`src/rtl/spi_word_rx_pkg.sv`:
```
// Shared types and helpers for the SPI word receiver.
package spi_rx_pkg;

   typedef enum logic {IDLE, SHIFT} state_t;

   // Default word width and its counter width; the top re-derives CNT_W for its own WORD_W.
   localparam int DEF_WORD_W = 32;
   localparam int CNT_W      = $clog2(DEF_WORD_W);

   function automatic logic cs_active(input logic raw, input bit active_low);
      return active_low ? ~raw : raw;
   endfunction

endpackage

```
`src/rtl/spi_sync_edge.sv`:
```
// Multi-flop synchronizer for one async pin, with rise/fall detection on the synced level.
module spi_sync_edge #(
   parameter int   SYNC_STAGES = 2,
   parameter logic RST_VAL     = 1'b0
) (
   input  logic clk,
   input  logic rst,
   input  logic d_async,
   output logic q,
   output logic rise,
   output logic fall
);

   logic [SYNC_STAGES-1:0] sync;
   logic                   prev;

   always_ff @(posedge clk or posedge rst) begin
      if (rst) begin
         sync <= {SYNC_STAGES{RST_VAL}};
         prev <= RST_VAL;
      end else begin
         sync <= {sync[SYNC_STAGES-2:0], d_async};
         prev <= sync[SYNC_STAGES-1];
      end
   end

   assign q    = sync[SYNC_STAGES-1];
   assign rise = q & ~prev;
   assign fall = ~q & prev;

endmodule

```
`src/rtl/spi_word_rx.sv`:
```
// SPI mode-0 target: oversamples sck/cs/mosi, assembles MSB-first words and
// presents them on a single-entry valid/ready buffer with overrun/frame flags.
module spi_word_rx
   import spi_rx_pkg::*;
#(
   parameter int WORD_W        = 32,
   parameter int SYNC_STAGES   = 2,
   parameter bit CS_ACTIVE_LOW = 1'b1
) (
   input  logic              clk,
   input  logic              rst,
   input  logic              spi_sck,
   input  logic              spi_cs,
   input  logic              spi_mosi,
   output logic [WORD_W-1:0] rx_data,
   output logic              rx_valid,
   input  logic              rx_ready,
   output logic              overrun,
   output logic              frame_err,
   input  logic              clr_err
);

   localparam int          CW      = $clog2(WORD_W);
   localparam logic [CW-1:0] LAST  = CW'(WORD_W - 1);
   localparam logic        CS_IDLE = CS_ACTIVE_LOW ? 1'b1 : 1'b0;

   logic sck_q_unused, sck_rise, sck_fall_unused;
   logic cs_q, cs_rise, cs_fall;
   logic mosi, mosi_rise_unused, mosi_fall_unused;

   spi_sync_edge #(.SYNC_STAGES(SYNC_STAGES), .RST_VAL(1'b0)) u_sck (
      .clk(clk), .rst(rst), .d_async(spi_sck),
      .q(sck_q_unused), .rise(sck_rise), .fall(sck_fall_unused)
   );

   spi_sync_edge #(.SYNC_STAGES(SYNC_STAGES), .RST_VAL(CS_IDLE)) u_cs (
      .clk(clk), .rst(rst), .d_async(spi_cs),
      .q(cs_q), .rise(cs_rise), .fall(cs_fall)
   );

   spi_sync_edge #(.SYNC_STAGES(SYNC_STAGES), .RST_VAL(1'b0)) u_mosi (
      .clk(clk), .rst(rst), .d_async(spi_mosi),
      .q(mosi), .rise(mosi_rise_unused), .fall(mosi_fall_unused)
   );

   // Any cs edge, qualified by the level it landed on, is a start or a stop.
   logic cs_edge, cs_start, cs_stop;
   assign cs_edge  = cs_rise | cs_fall;
   assign cs_start = cs_edge &  cs_active(cs_q, CS_ACTIVE_LOW);
   assign cs_stop  = cs_edge & ~cs_active(cs_q, CS_ACTIVE_LOW);

   state_t            state, state_nx;
   logic [CW-1:0]     cnt, cnt_nx;
   logic [WORD_W-1:0] shreg, shreg_nx, word_nx;
   logic              done, ferr_nx;

   assign word_nx = {shreg[WORD_W-2:0], mosi};

   always_ff @(posedge clk or posedge rst) begin
      if (rst) begin
         state     <= IDLE;
         cnt       <= '0;
         shreg     <= '0;
         frame_err <= 1'b0;
      end else begin
         state     <= state_nx;
         cnt       <= cnt_nx;
         shreg     <= shreg_nx;
         frame_err <= ferr_nx;
      end
   end

   always_comb begin
      state_nx = state;
      cnt_nx   = cnt;
      shreg_nx = shreg;
      done     = 1'b0;
      ferr_nx  = 1'b0;
      unique case (state)
         IDLE: begin
            if (cs_start) begin
               state_nx = SHIFT;
               cnt_nx   = '0;
            end
         end
         SHIFT: begin
            if (sck_rise) begin
               shreg_nx = word_nx;
               if (cnt == LAST) begin
                  done   = 1'b1;
                  cnt_nx = '0;
               end else begin
                  cnt_nx = cnt + 1'b1;
               end
            end
            // A final bit landing with the cs stop completes the word first, so no error.
            if (cs_stop) begin
               state_nx = IDLE;
               ferr_nx  = (cnt_nx != '0);
            end
         end
         default: state_nx = IDLE;
      endcase
   end

   always_ff @(posedge clk or posedge rst) begin
      if (rst) begin
         rx_data  <= '0;
         rx_valid <= 1'b0;
         overrun  <= 1'b0;
      end else begin
         if (done) begin
            if (!rx_valid || rx_ready) begin
               rx_data  <= word_nx;
               rx_valid <= 1'b1;
            end
         end else if (rx_valid && rx_ready) begin
            rx_valid <= 1'b0;
         end
         // Set beats clear when both land in the same cycle.
         if (done && rx_valid && !rx_ready) overrun <= 1'b1;
         else if (clr_err)                  overrun <= 1'b0;
      end
   end

endmodule

```
`config.mk`:
```
export PLATFORM = ihp-sg13g2
export DESIGN_NAME = spi_word_rx
export DESIGN_NICKNAME = d
export VERILOG_FILES = /design/src/rtl/spi_word_rx_pkg.sv /design/src/rtl/spi_sync_edge.sv /design/src/rtl/spi_word_rx.sv
export SDC_FILE = /design/constraint.sdc
export NUM_CORES = 1
export LEC_CHECK = 0
export CORE_UTILIZATION = 60
export CTS_CLUSTER_SIZE = 4
export DETAILED_ROUTE_END_ITERATION = 12
export DONT_BUFFER_PORTS = 1
export PLACE_DENSITY = 0.93
export RECOVER_POWER = 100
export SKIP_CTS_REPAIR_TIMING = 1
export SYNTH_ARGS = -nofsm -noshare
export SYNTH_HDL_FRONTEND = slang
export SYNTH_SLANG_ARGS = --single-unit
```
`constraint.sdc`:
```
create_clock -name clk -period 3.03 [get_ports clk]
set_input_delay 0.909 -clock clk [delete_from_list [all_inputs] [get_ports clk]]
set_output_delay 0.909 -clock clk [all_outputs]
set_load 0.005 [all_outputs]
```
==> results of run 1 <==
[layout by cell type, fill, tap and decap left out]
master / netlist / final
dfrbpq_1: 80 / 80
mux2_1: 63 / 63
buf_1: 3 / 22
buf_8: 4 / 16
o21ai_1: 9 / 9
inv_1: 7 / 7
a21oi_1: 5 / 5
nand2b_1: 3 / 3
nor2_1: 3 / 3
nand3_1: 3 / 3
nand3b_1: 2 / 2
nand2_1: 2 / 2
nor2b_1: 1 / 2
nand4_1: 1 / 1
a22oi_1: 1 / 1
and2_1: 1 / 1
or3_1: 1 / 1
or4_1: 1 / 1
nor3_1: 1 / 1
a21o_1: 1 / 1
nor4_1: 1 / 1
buf_4: 0 / 1
[worst max path at each step]
stage / slack [ns] / end / startpoint
after global routing: 1.23 / rx_data[6]$_DFFE_PP0P_ / cnt[2]$_DFFE_PP0P_
after global placement: 1.23 / u_cs.sync[1]$_DFF_PP1_ / rst
final: 1.38 / rx_data[2]$_DFFE_PP0P_ / rx_ready
after CTS: 1.51 / u_cs.sync[0]$_DFF_PP1_ / rst
after floorplan: 0.53 / cnt[0]$_DFFE_PP0P_ / rst
after detailed placement: 1.16 / rx_data[2]$_DFFE_PP0P_ / rst
[critical path, cell delays in order]
cell and delay (ns):
nand2b_1 0.07, nor2b_1 0.35, buf_1 0.31, mux2_1 0.22
[flip-flops by register name (all words and copies together) (netlist names)]
register     count
cnt              5
frame_err        1
u_sck.prev       1
u_cs.sync        2
shreg           31
overrun          1
rx_data         32
state            1
u_cs.prev        1
rx_valid         1
u_sck.sync       2
u_mosi.sync      2
[per-layer routing]
layer | track usage (%) | part of all wire, % | vias to the layer above | routed length, um
Metal1 | - | - | 821 | -
Metal2 | 15.2 | 56 | 657 | 3740
Metal3 | 9.36 | 44 | 11 | 2940
Metal4 | 0 | 0.30 | 0 | 20
Metal5 | 0 | 0 | - | 0
[through the flow]
step / worst slack [ns] / cell area [um2] / utilization [%]
global placement: 1.23 / 5620 / 61.9
global route: 1.23 / 6000 / 66.2
detailed placement: 1.16 / 5620 / 61.9
CTS: 1.51 / 6010 / 66.2
finish: 1.38 / 6000 / 66.2
floorplan: 0.525 / 5580 / -
[power by group through the flow]
stage	clock (mW)	sequential, mW	combinational (mW)
6_report	0.645	1.53	0.0678
3_3_place_gp	0	1.54	0.0663
5_1_grt	0.700	1.53	0.0746
3_5_place_dp	0	1.54	0.0682
2_1_floorplan	0	1.54	0.0570
4_1_cts	0.659	1.53	0.0687
[final cells by class]
class                   instances  area (um2)  area share (%)
flip-flops and latches         80        3920            65.3
clock buffers                  17         392            6.53
inverters                       7        38.1           0.635
multi-input cells             100        1500            24.9
repair buffers                 22         160            2.66
[kinds of logic after synthesis]
group | count (synthesis) | synth area share (%)
DFF | 80 | 70.2
buffers and inverters | 15 | 2.93
muxes | 63 | 20.5
and+or+nand+nor | 21 | 3.67
AOI/OAI and AO/OA | 16 | 2.70
[Yosys cell counts, drive strengths merged (2+ instances only)]
master	n	area [um2]
dfrbpq	80	3920
mux2	63	1140
nand2	2	14.5
nand2b	3	27.2
inv	7	38.1
nand3b	2	25.4
nor2	3	21.8
nor2b	2	21.8
nand3	3	27.2
a21oi	5	45.4
buf	8	125
o21ai	9	81.6
==> results_dict.tcl, run 1 <==
set metrics [dict create \
    dieArea_um2 17300 \
    syn_avg_cell_area_um2 28.6 \
    status "complete, but fails checks" \
    routed_via_density 6.59 \
    numCtsBuffers 17 \
    htreeDepth 4 \
    first_iter_violations 106 \
    die_h_um 131 \
    final-setup-viol-count 0 \
    swShare_pct 13.6 \
    violations "max-fanout violations" \
    r2r-start "cnt[2]$_DFFE_PP0P_" \
    clock_latency_ns 0.33 \
    yosysUniqueCellTypes 23 \
    clockPowerShare_pct 28.8 \
    cp-start-kind "input pin" \
    crit_required_ns 3.24 \
    hp-start "u_cs.sync[0]$_DFF_PP1_" \
    r2r_cells 5 \
    crit_arrival_ns 1.86 \
    postSynthCellCount 195 \
    timing.setup.tns_ns 0 \
    first_pass_iters 4 \
    holdWs_ns 0.193 \
    grt_max_degree 17 \
    routed_wirelength_mm 6.70 \
    finalHoldViolations 0 \
    min_to "u_cs.sync[1]$_DFF_PP1_" \
    initial_core_util_pct 61.5 \
    pwr_density_cell_nw_per_um2 373 \
    whs_path_depth 0 \
    total_power_mw 2.24 \
    period_share_pct 54.3 \
    tapCellCount 0 \
    ir_drop_uv 1770 \
    synth_fp_nets 202 \
    clkTransAtPathRegs_ns 0.03 \
    grt_overflow_total 0 \
    post-route-min-period_ns 1.65 \
    ys_seq_elements 80 \
    ys_warn_count 1 \
    drive_gt1_share_pct 7.52 \
    final.setup_skew_ns 0.00343 \
    endpoint_kind "flop" \
    seq_power_share_pct 68.2 \
    clock-root-buffer "buf_4" \
    area.growth.synth_to_final_pct 7.57 \
    p_sw_uw 306 \
    drc 0 \
    nets 235 \
    p_leak_nw 238 \
    antennaDiodeCount 0 \
    port-buffer-count 0 \
    reg2reg_to "rx_data[2]$_DFFE_PP0P_" \
    synth_area_um2 5580 \
    nFillCells 373 \
    worst_slew_pin_slew_ns 0.392 \
    path_class "input pin to flop" \
    slew_headroom_pct 84.4 \
    slew_violations 0 \
    track_usage_pct 5.95 \
    comb_power_share_pct 3.0 \
    clockBufferDepth 2 \
    hold_path.class "flop to flop" \
    drv_fanout 1 \
    rows 25 \
    grt_pass1_vias 1625 \
    rrSetupSlack_ns 1.44 \
    wire_per_inst_um 29.6 \
    clkSinkCount 80 \
    p_int_mw 1.93 \
    synth_seq_area_share_pct 70.2 \
    stdcell_count 226 \
    coreArea_um2 9070 \
    cap_viol_max_count 0 \
    worstPathMaxFanout 8 \
    rsz0062_at_grt "false" \
    ios 42 \
    die_x_um 131 \
    tritoncts "done" \
    dp_hpwl_mm 5.09 \
    antenna_left 0 \
    num_vias 1489 \
    placed_cells 209 \
    antenna_found_initial 0 \
    fmax_mhz 608 \
    gp_congestion 0.480 \
    ys.flop_type "dfrbpq_1" \
    grt_pass1_wl_mm 10.9 \
]
Power figures use the tool's default switching activity.
==> run 2, diff against run 1 <==
==> constraint.sdc (replaced) <==
create_clock -name clk -period 1.6 [get_ports clk]
set_input_delay 0.48 -clock clk [delete_from_list [all_inputs] [get_ports clk]]
set_output_delay 0.48 -clock clk [all_outputs]
set_load 0.005 [all_outputs]
==> run 2 against run 1 <==
  * The run still ends with max-fanout violations unresolved
  * Combinational power is 98% higher
  * Design area is 1.4% higher
  * Worst setup slack worse by 1.2 ns
  * Sequential power is 89% higher
  * First-iteration DRC count is 29% lower
  * Die area stayed put
  * Clock skew is 0.0017 ns higher
  * Sequential cell count stayed put
  * Largest power group unchanged
==> results_dict.tcl, run 2 (synthesized netlist as in run 1, its figures left out) <==
set metrics [dict create \
    status "complete, but fails checks" \
    violations "max-fanout violations" \
    port-buffer-count 0 \
    stdcell_count 228 \
    worst_slew_pin_slew_ns 0.293 \
    finalHoldViolations 0 \
    crit_start "cnt[0]$_DFFE_PP0P_" \
    numCtsBuffers 17 \
    antenna_left 0 \
    tritoncts "done" \
    slew_headroom_pct 88.3 \
    clockBufferDepth 2 \
    pwr_density_cell_nw_per_um2 697 \
    initial_core_util_pct 61.5 \
    dp_hpwl_mm 5.30 \
    grt_max_degree 17 \
    total_power_mw 4.24 \
    rrSetupSlack_ns 0.16 \
    num_vias 1475 \
    clkSinkCount 80 \
    fmax_mhz 697 \
    largest_reg_flops 32 \
    ir_drop_uv 4910 \
    die_h_um 131 \
    reg2reg_to "rx_data[12]$_DFFE_PP0P_" \
    wire_per_inst_um 30.8 \
    nets 237 \
    area.growth.synth_to_final_pct 9.07 \
    rows 25 \
    endpoint_kind "flop" \
    final_common_cell "dfrbpq_1" \
    antenna_found_initial 0 \
    cp-start-kind "flop" \
    dieArea_um2 17300 \
    path_class "flop to flop" \
    first_pass_iters 4 \
    top_register "rx_data" \
    cap_viol_max_count 0 \
    routed_wirelength_mm 7.03 \
    placed_cells 211 \
    final.setup_skew_ns 0.00509 \
    die_x_um 131 \
    drive_gt1_share_pct 9.65 \
    gp_congestion 0.486 \
    path_cells "nand4_1, or3_1, nor2b_2, buf_8, buf_1, mux2_1" \
    p_leak_nw 236 \
    reg.largest.list "rx_data x32, shreg x31, cnt x5" \
    r2r_cells 6 \
    slowest_stage "dfrbpq_1" \
    crit_required_ns 1.81 \
    tapCellCount 0 \
    final_cell_mix "80 x dfrbpq_1, 63 x mux2_1, 20 x buf_8, 20 x buf_1, 9 x o21ai_1" \
    rsz0062_at_grt "false" \
    ios 42 \
    htreeDepth 4 \
    antennaDiodeCount 0 \
    drv_fanout 1 \
    post-route-min-period_ns 1.44 \
    hold_path.class "input pin to flop" \
    track_usage_pct 6.17 \
    worstSetupEndpoint "rx_data[12]$_DFFE_PP0P_" \
    clkTransAtPathRegs_ns 0.03 \
    coreArea_um2 9070 \
    clock_latency_ns 0.33 \
    drc 0 \
    r2r-start "cnt[0]$_DFFE_PP0P_" \
    grt_pass1_wl_mm 11.4 \
    final-setup-viol-count 0 \
    period_share_pct 89.7 \
    cpPeakStageDelay_ns 0.25 \
    slew_violations 0 \
    holdWs_ns 0.182 \
    worstPathMaxFanout 8 \
    timing.setup.tns_ns 0 \
    grt_overflow_total 0 \
    clock-root-buffer "buf_4" \
    crit_arrival_ns 1.65 \
    grt_pass1_vias 1661 \
    first_iter_violations 75 \
    routed_via_density 6.47 \
]
-- run 2: cell types whose count changed in the layout (fill, tap and decap cells not counted), sizes merged --
cell and delta:
buf +2
-- run 2: layout make-up --
cell class	instances	area, um2
timing repair buffer	24	240
sequential	80	3920
inverter	7	38.1
clock buffer	17	392
fill	356	2980
multi-input combinational	100	1500
-- run 2: critical path, delay by kind of cell (launching register included) --
kind          cells  cell delay [ns]
simple gates      3             0.59
buf+inv           2             0.30
mux               1             0.19
flops             1             0.25
-- run 2: per-layer routing --
metal   GRT usage (%)  wire, um  up-vias
Metal5              0         0        -
Metal4              0        34        0
Metal3           9.93      3110        8
Metal2           15.4      3880      648
Metal1              -         -      819
-- run 2: power breakdown --
part	switching (mW)	internal, mW
registers	0.0550	2.84
logic	0.0617	0.0723
clock network	0.464	0.751
-- run 2: through the flow --
stage	utilization [%]	worst slack [ns]	cell area, um2
3_5_place_dp	63.0	0.270	5720
3_3_place_gp	63.0	0.292	5720
2_1_floorplan	-	0.216	5580
5_1_grt	67.1	0.0764	6090
4_1_cts	67.4	0.259	6110
6_report	67.1	0.164	6090
-- run 2: worst min path at each step --
stage,from,end,slack (ns),cells past startpoint
3_3_place_gp,u_cs.sync[0]$_DFF_PP1_,u_cs.sync[1]$_DFF_PP1_,0.18,0
5_1_grt,spi_sck,u_sck.sync[0]$_DFF_PP0_,0.15,0
3_5_place_dp,u_sck.sync[0]$_DFF_PP0_,u_sck.sync[1]$_DFF_PP0_,0.19,0
6_report,spi_mosi,u_mosi.sync[0]$_DFF_PP0_,0.18,0
2_1_floorplan,u_cs.sync[0]$_DFF_PP1_,u_cs.sync[1]$_DFF_PP1_,0.18,0
4_1_cts,spi_mosi,u_mosi.sync[0]$_DFF_PP0_,0.17,0
==> run 3, diff against run 2 <==
--- a/config.mk
+++ b/config.mk
@@ -5,6 +5,7 @@
 export SDC_FILE = /design/constraint.sdc
 export NUM_CORES = 1
 export LEC_CHECK = 0
+export CORE_MARGIN = 22
 export CORE_UTILIZATION = 60
 export CTS_CLUSTER_SIZE = 4
 export DETAILED_ROUTE_END_ITERATION = 12
==> run 3 against run 2 <==
  * The run still ends with max-fanout violations unresolved
  * Clock-buffer cell count unchanged
  * Critical path depth decreased by 1
  * Sequential share of layout area increased by 0.54 points
  * Utilization decreased by 0.56 points
  * Highest routed layer unchanged
  * Non-clock buffer count decreased by 1
  * Critical endpoint is now rx_data[29]$_DFFE_PP0P_
  * Critical path type unchanged
==> results_dict.tcl, run 3 (synthesized netlist as in run 1, its figures left out) <==
set metrics [dict create \
    status "complete, but fails checks" \
    violations "max-fanout violations" \
    cpPeakStageDelay_ns 0.25 \
    top_layer "Metal4" \
    gp_congestion 0.475 \
    period_share_pct 86.4 \
    drc 0 \
    top_register "rx_data" \
    rsz0062_at_grt "false" \
    slew_violations 0 \
    comb_power_share_pct 3.2 \
    r2r_cells 5 \
    tapCellCount 0 \
    wl_metal2_mm 4.08 \
    fin_util_pct 66.5 \
    track_usage_pct 5.54 \
    final_cell_mix "80 x dfrbpq_1, 63 x mux2_1, 20 x buf_1, 16 x buf_8, 9 x o21ai_1" \
    antenna_found_initial 0 \
    nets 236 \
    initial_core_util_pct 61.5 \
    total_power_mw 4.24 \
    routed_wirelength_mm 7.51 \
    first_iter_violations 139 \
    placed_cells 210 \
    regArea_um2 3920 \
    swShare_pct 13.6 \
    slowest_stage "dfrbpq_1" \
    rrSetupSlack_ns 0.22 \
    tritoncts "done" \
    min_to "u_sck.sync[0]$_DFF_PP0_" \
    clock_latency_ns 0.33 \
    p_int_mw 3.66 \
    clkSinkCount 80 \
    coreArea_um2 9070 \
    path_class "flop to flop" \
    cp-start-kind "flop" \
    crit_required_ns 1.81 \
    ios 42 \
    clockPowerShare_pct 28.5 \
    endpoint_kind "flop" \
    crit_arrival_ns 1.60 \
    grt_overflow_total 0 \
    metal3WireLength_mm 3.35 \
    nFillCells 362 \
    stdcell_count 227 \
    largest_reg_flops 32 \
    routed_via_density 6.68 \
    worstPathMaxFanout 7 \
    drive_gt1_share_pct 9.25 \
    port-buffer-count 0 \
    die_x_um 140 \
    post-route-min-period_ns 1.38 \
    p_sw_uw 577 \
    cap_viol_max_count 0 \
    timing.setup.tns_ns 0 \
    area.growth.synth_to_final_pct 8.16 \
    rows 25 \
    dieArea_um2 19700 \
    reg.largest.list "rx_data x32, shreg x31, cnt x5" \
    route.metal4.wl_um 84 \
    multi_input_area_um2 1500 \
    reg2reg_to "rx_data[29]$_DFFE_PP0P_" \
    htreeDepth 4 \
    clock-root-buffer "buf_4" \
    whs_path_depth 0 \
    path_cells "nand4_1, or3_1, nor2b_2, buf_1, mux2_1" \
    antenna_left 0 \
    final.setup_skew_ns 0.00264 \
    clockBufferDepth 2 \
    wire_per_inst_um 33.1 \
    finalHoldViolations 0 \
    slew_headroom_pct 88.8 \
    clkTransAtPathRegs_ns 0.03 \
    fmax_mhz 723 \
    r2r-start "cnt[0]$_DFFE_PP0P_" \
    hold_path.class "input pin to flop" \
    die_h_um 140 \
    drv_fanout 1 \
    hp-start "spi_sck" \
    pwr_density_cell_nw_per_um2 703 \
    num_vias 1516 \
    p_leak_nw 238 \
    ir_drop_uv 6150 \
    worst_slew_pin_slew_ns 0.281 \
    grt_pass1_vias 1629 \
    seq_power_share_pct 68.3 \
    grt_pass1_wl_mm 11.5 \
    dp_hpwl_mm 5.69 \
    grt_max_degree 17 \
    final_common_cell "dfrbpq_1" \
    antennaDiodeCount 0 \
    first_pass_iters 4 \
    holdWs_ns 0.177 \
    numCtsBuffers 17 \
    final-setup-viol-count 0 \
]
==> run 3: area by class of cell <==
type                       instances  area share (%)
multi-input combinational        100            24.8
inverter                           7           0.631
sequential                        80            64.9
clock buffer                      17            6.49
timing repair buffer              23            3.13
==> run 3: worst max-delay path, delay by kind of cell, from the launching register on <==
| kind | cells | cell delay, ns |
|---|---|---|
| AND/OR/NAND/NOR | 3 | 0.60 |
| flip-flops | 1 | 0.25 |
| buffers and inverters | 1 | 0.22 |
| multiplexers | 1 | 0.20 |
==> run 3: through the flow <==
stage	cell area, um2	setup WS, ns
floorplan	5580	0.216
global placement	5650	0.322
detailed placement	5650	0.267
CTS	6040	0.253
global route	6040	0.112
finish	6040	0.217
==> run 3: how the worst max path moves through the flow <==
stage | start | endpoint | slack, ns | cells past startpoint
2_1_floorplan | rst | cnt[0]$_DFFE_PP0P_ | 0.22 | 1
3_3_place_gp | rx_ready | rx_data[1]$_DFFE_PP0P_ | 0.32 | 4
3_5_place_dp | cnt[0]$_DFFE_PP0P_ | rx_data[9]$_DFFE_PP0P_ | 0.27 | 5
4_1_cts | cnt[0]$_DFFE_PP0P_ | rx_data[23]$_DFFE_PP0P_ | 0.25 | 5
5_1_grt | cnt[0]$_DFFE_PP0P_ | rx_data[29]$_DFFE_PP0P_ | 0.11 | 5
6_report | cnt[0]$_DFFE_PP0P_ | rx_data[29]$_DFFE_PP0P_ | 0.22 | 5
==> run 3: power groups by stage <==
stage	Combinational [mW]	Sequential [mW]	Clock (mW)
2_1_floorplan	0.108	2.90	0
3_3_place_gp	0.127	2.92	0
3_5_place_dp	0.136	2.93	0
4_1_cts	0.136	2.90	1.24
5_1_grt	0.144	2.91	1.30
6_report	0.134	2.90	1.21
==> run 3: layer usage <==
metal | track usage (%) | vias to the layer above
Metal3 | 8.58 | 19
Metal1 | - | 822
Metal2 | 14.3 | 675
Metal5 | 0 | -
Metal4 | 0 | 0
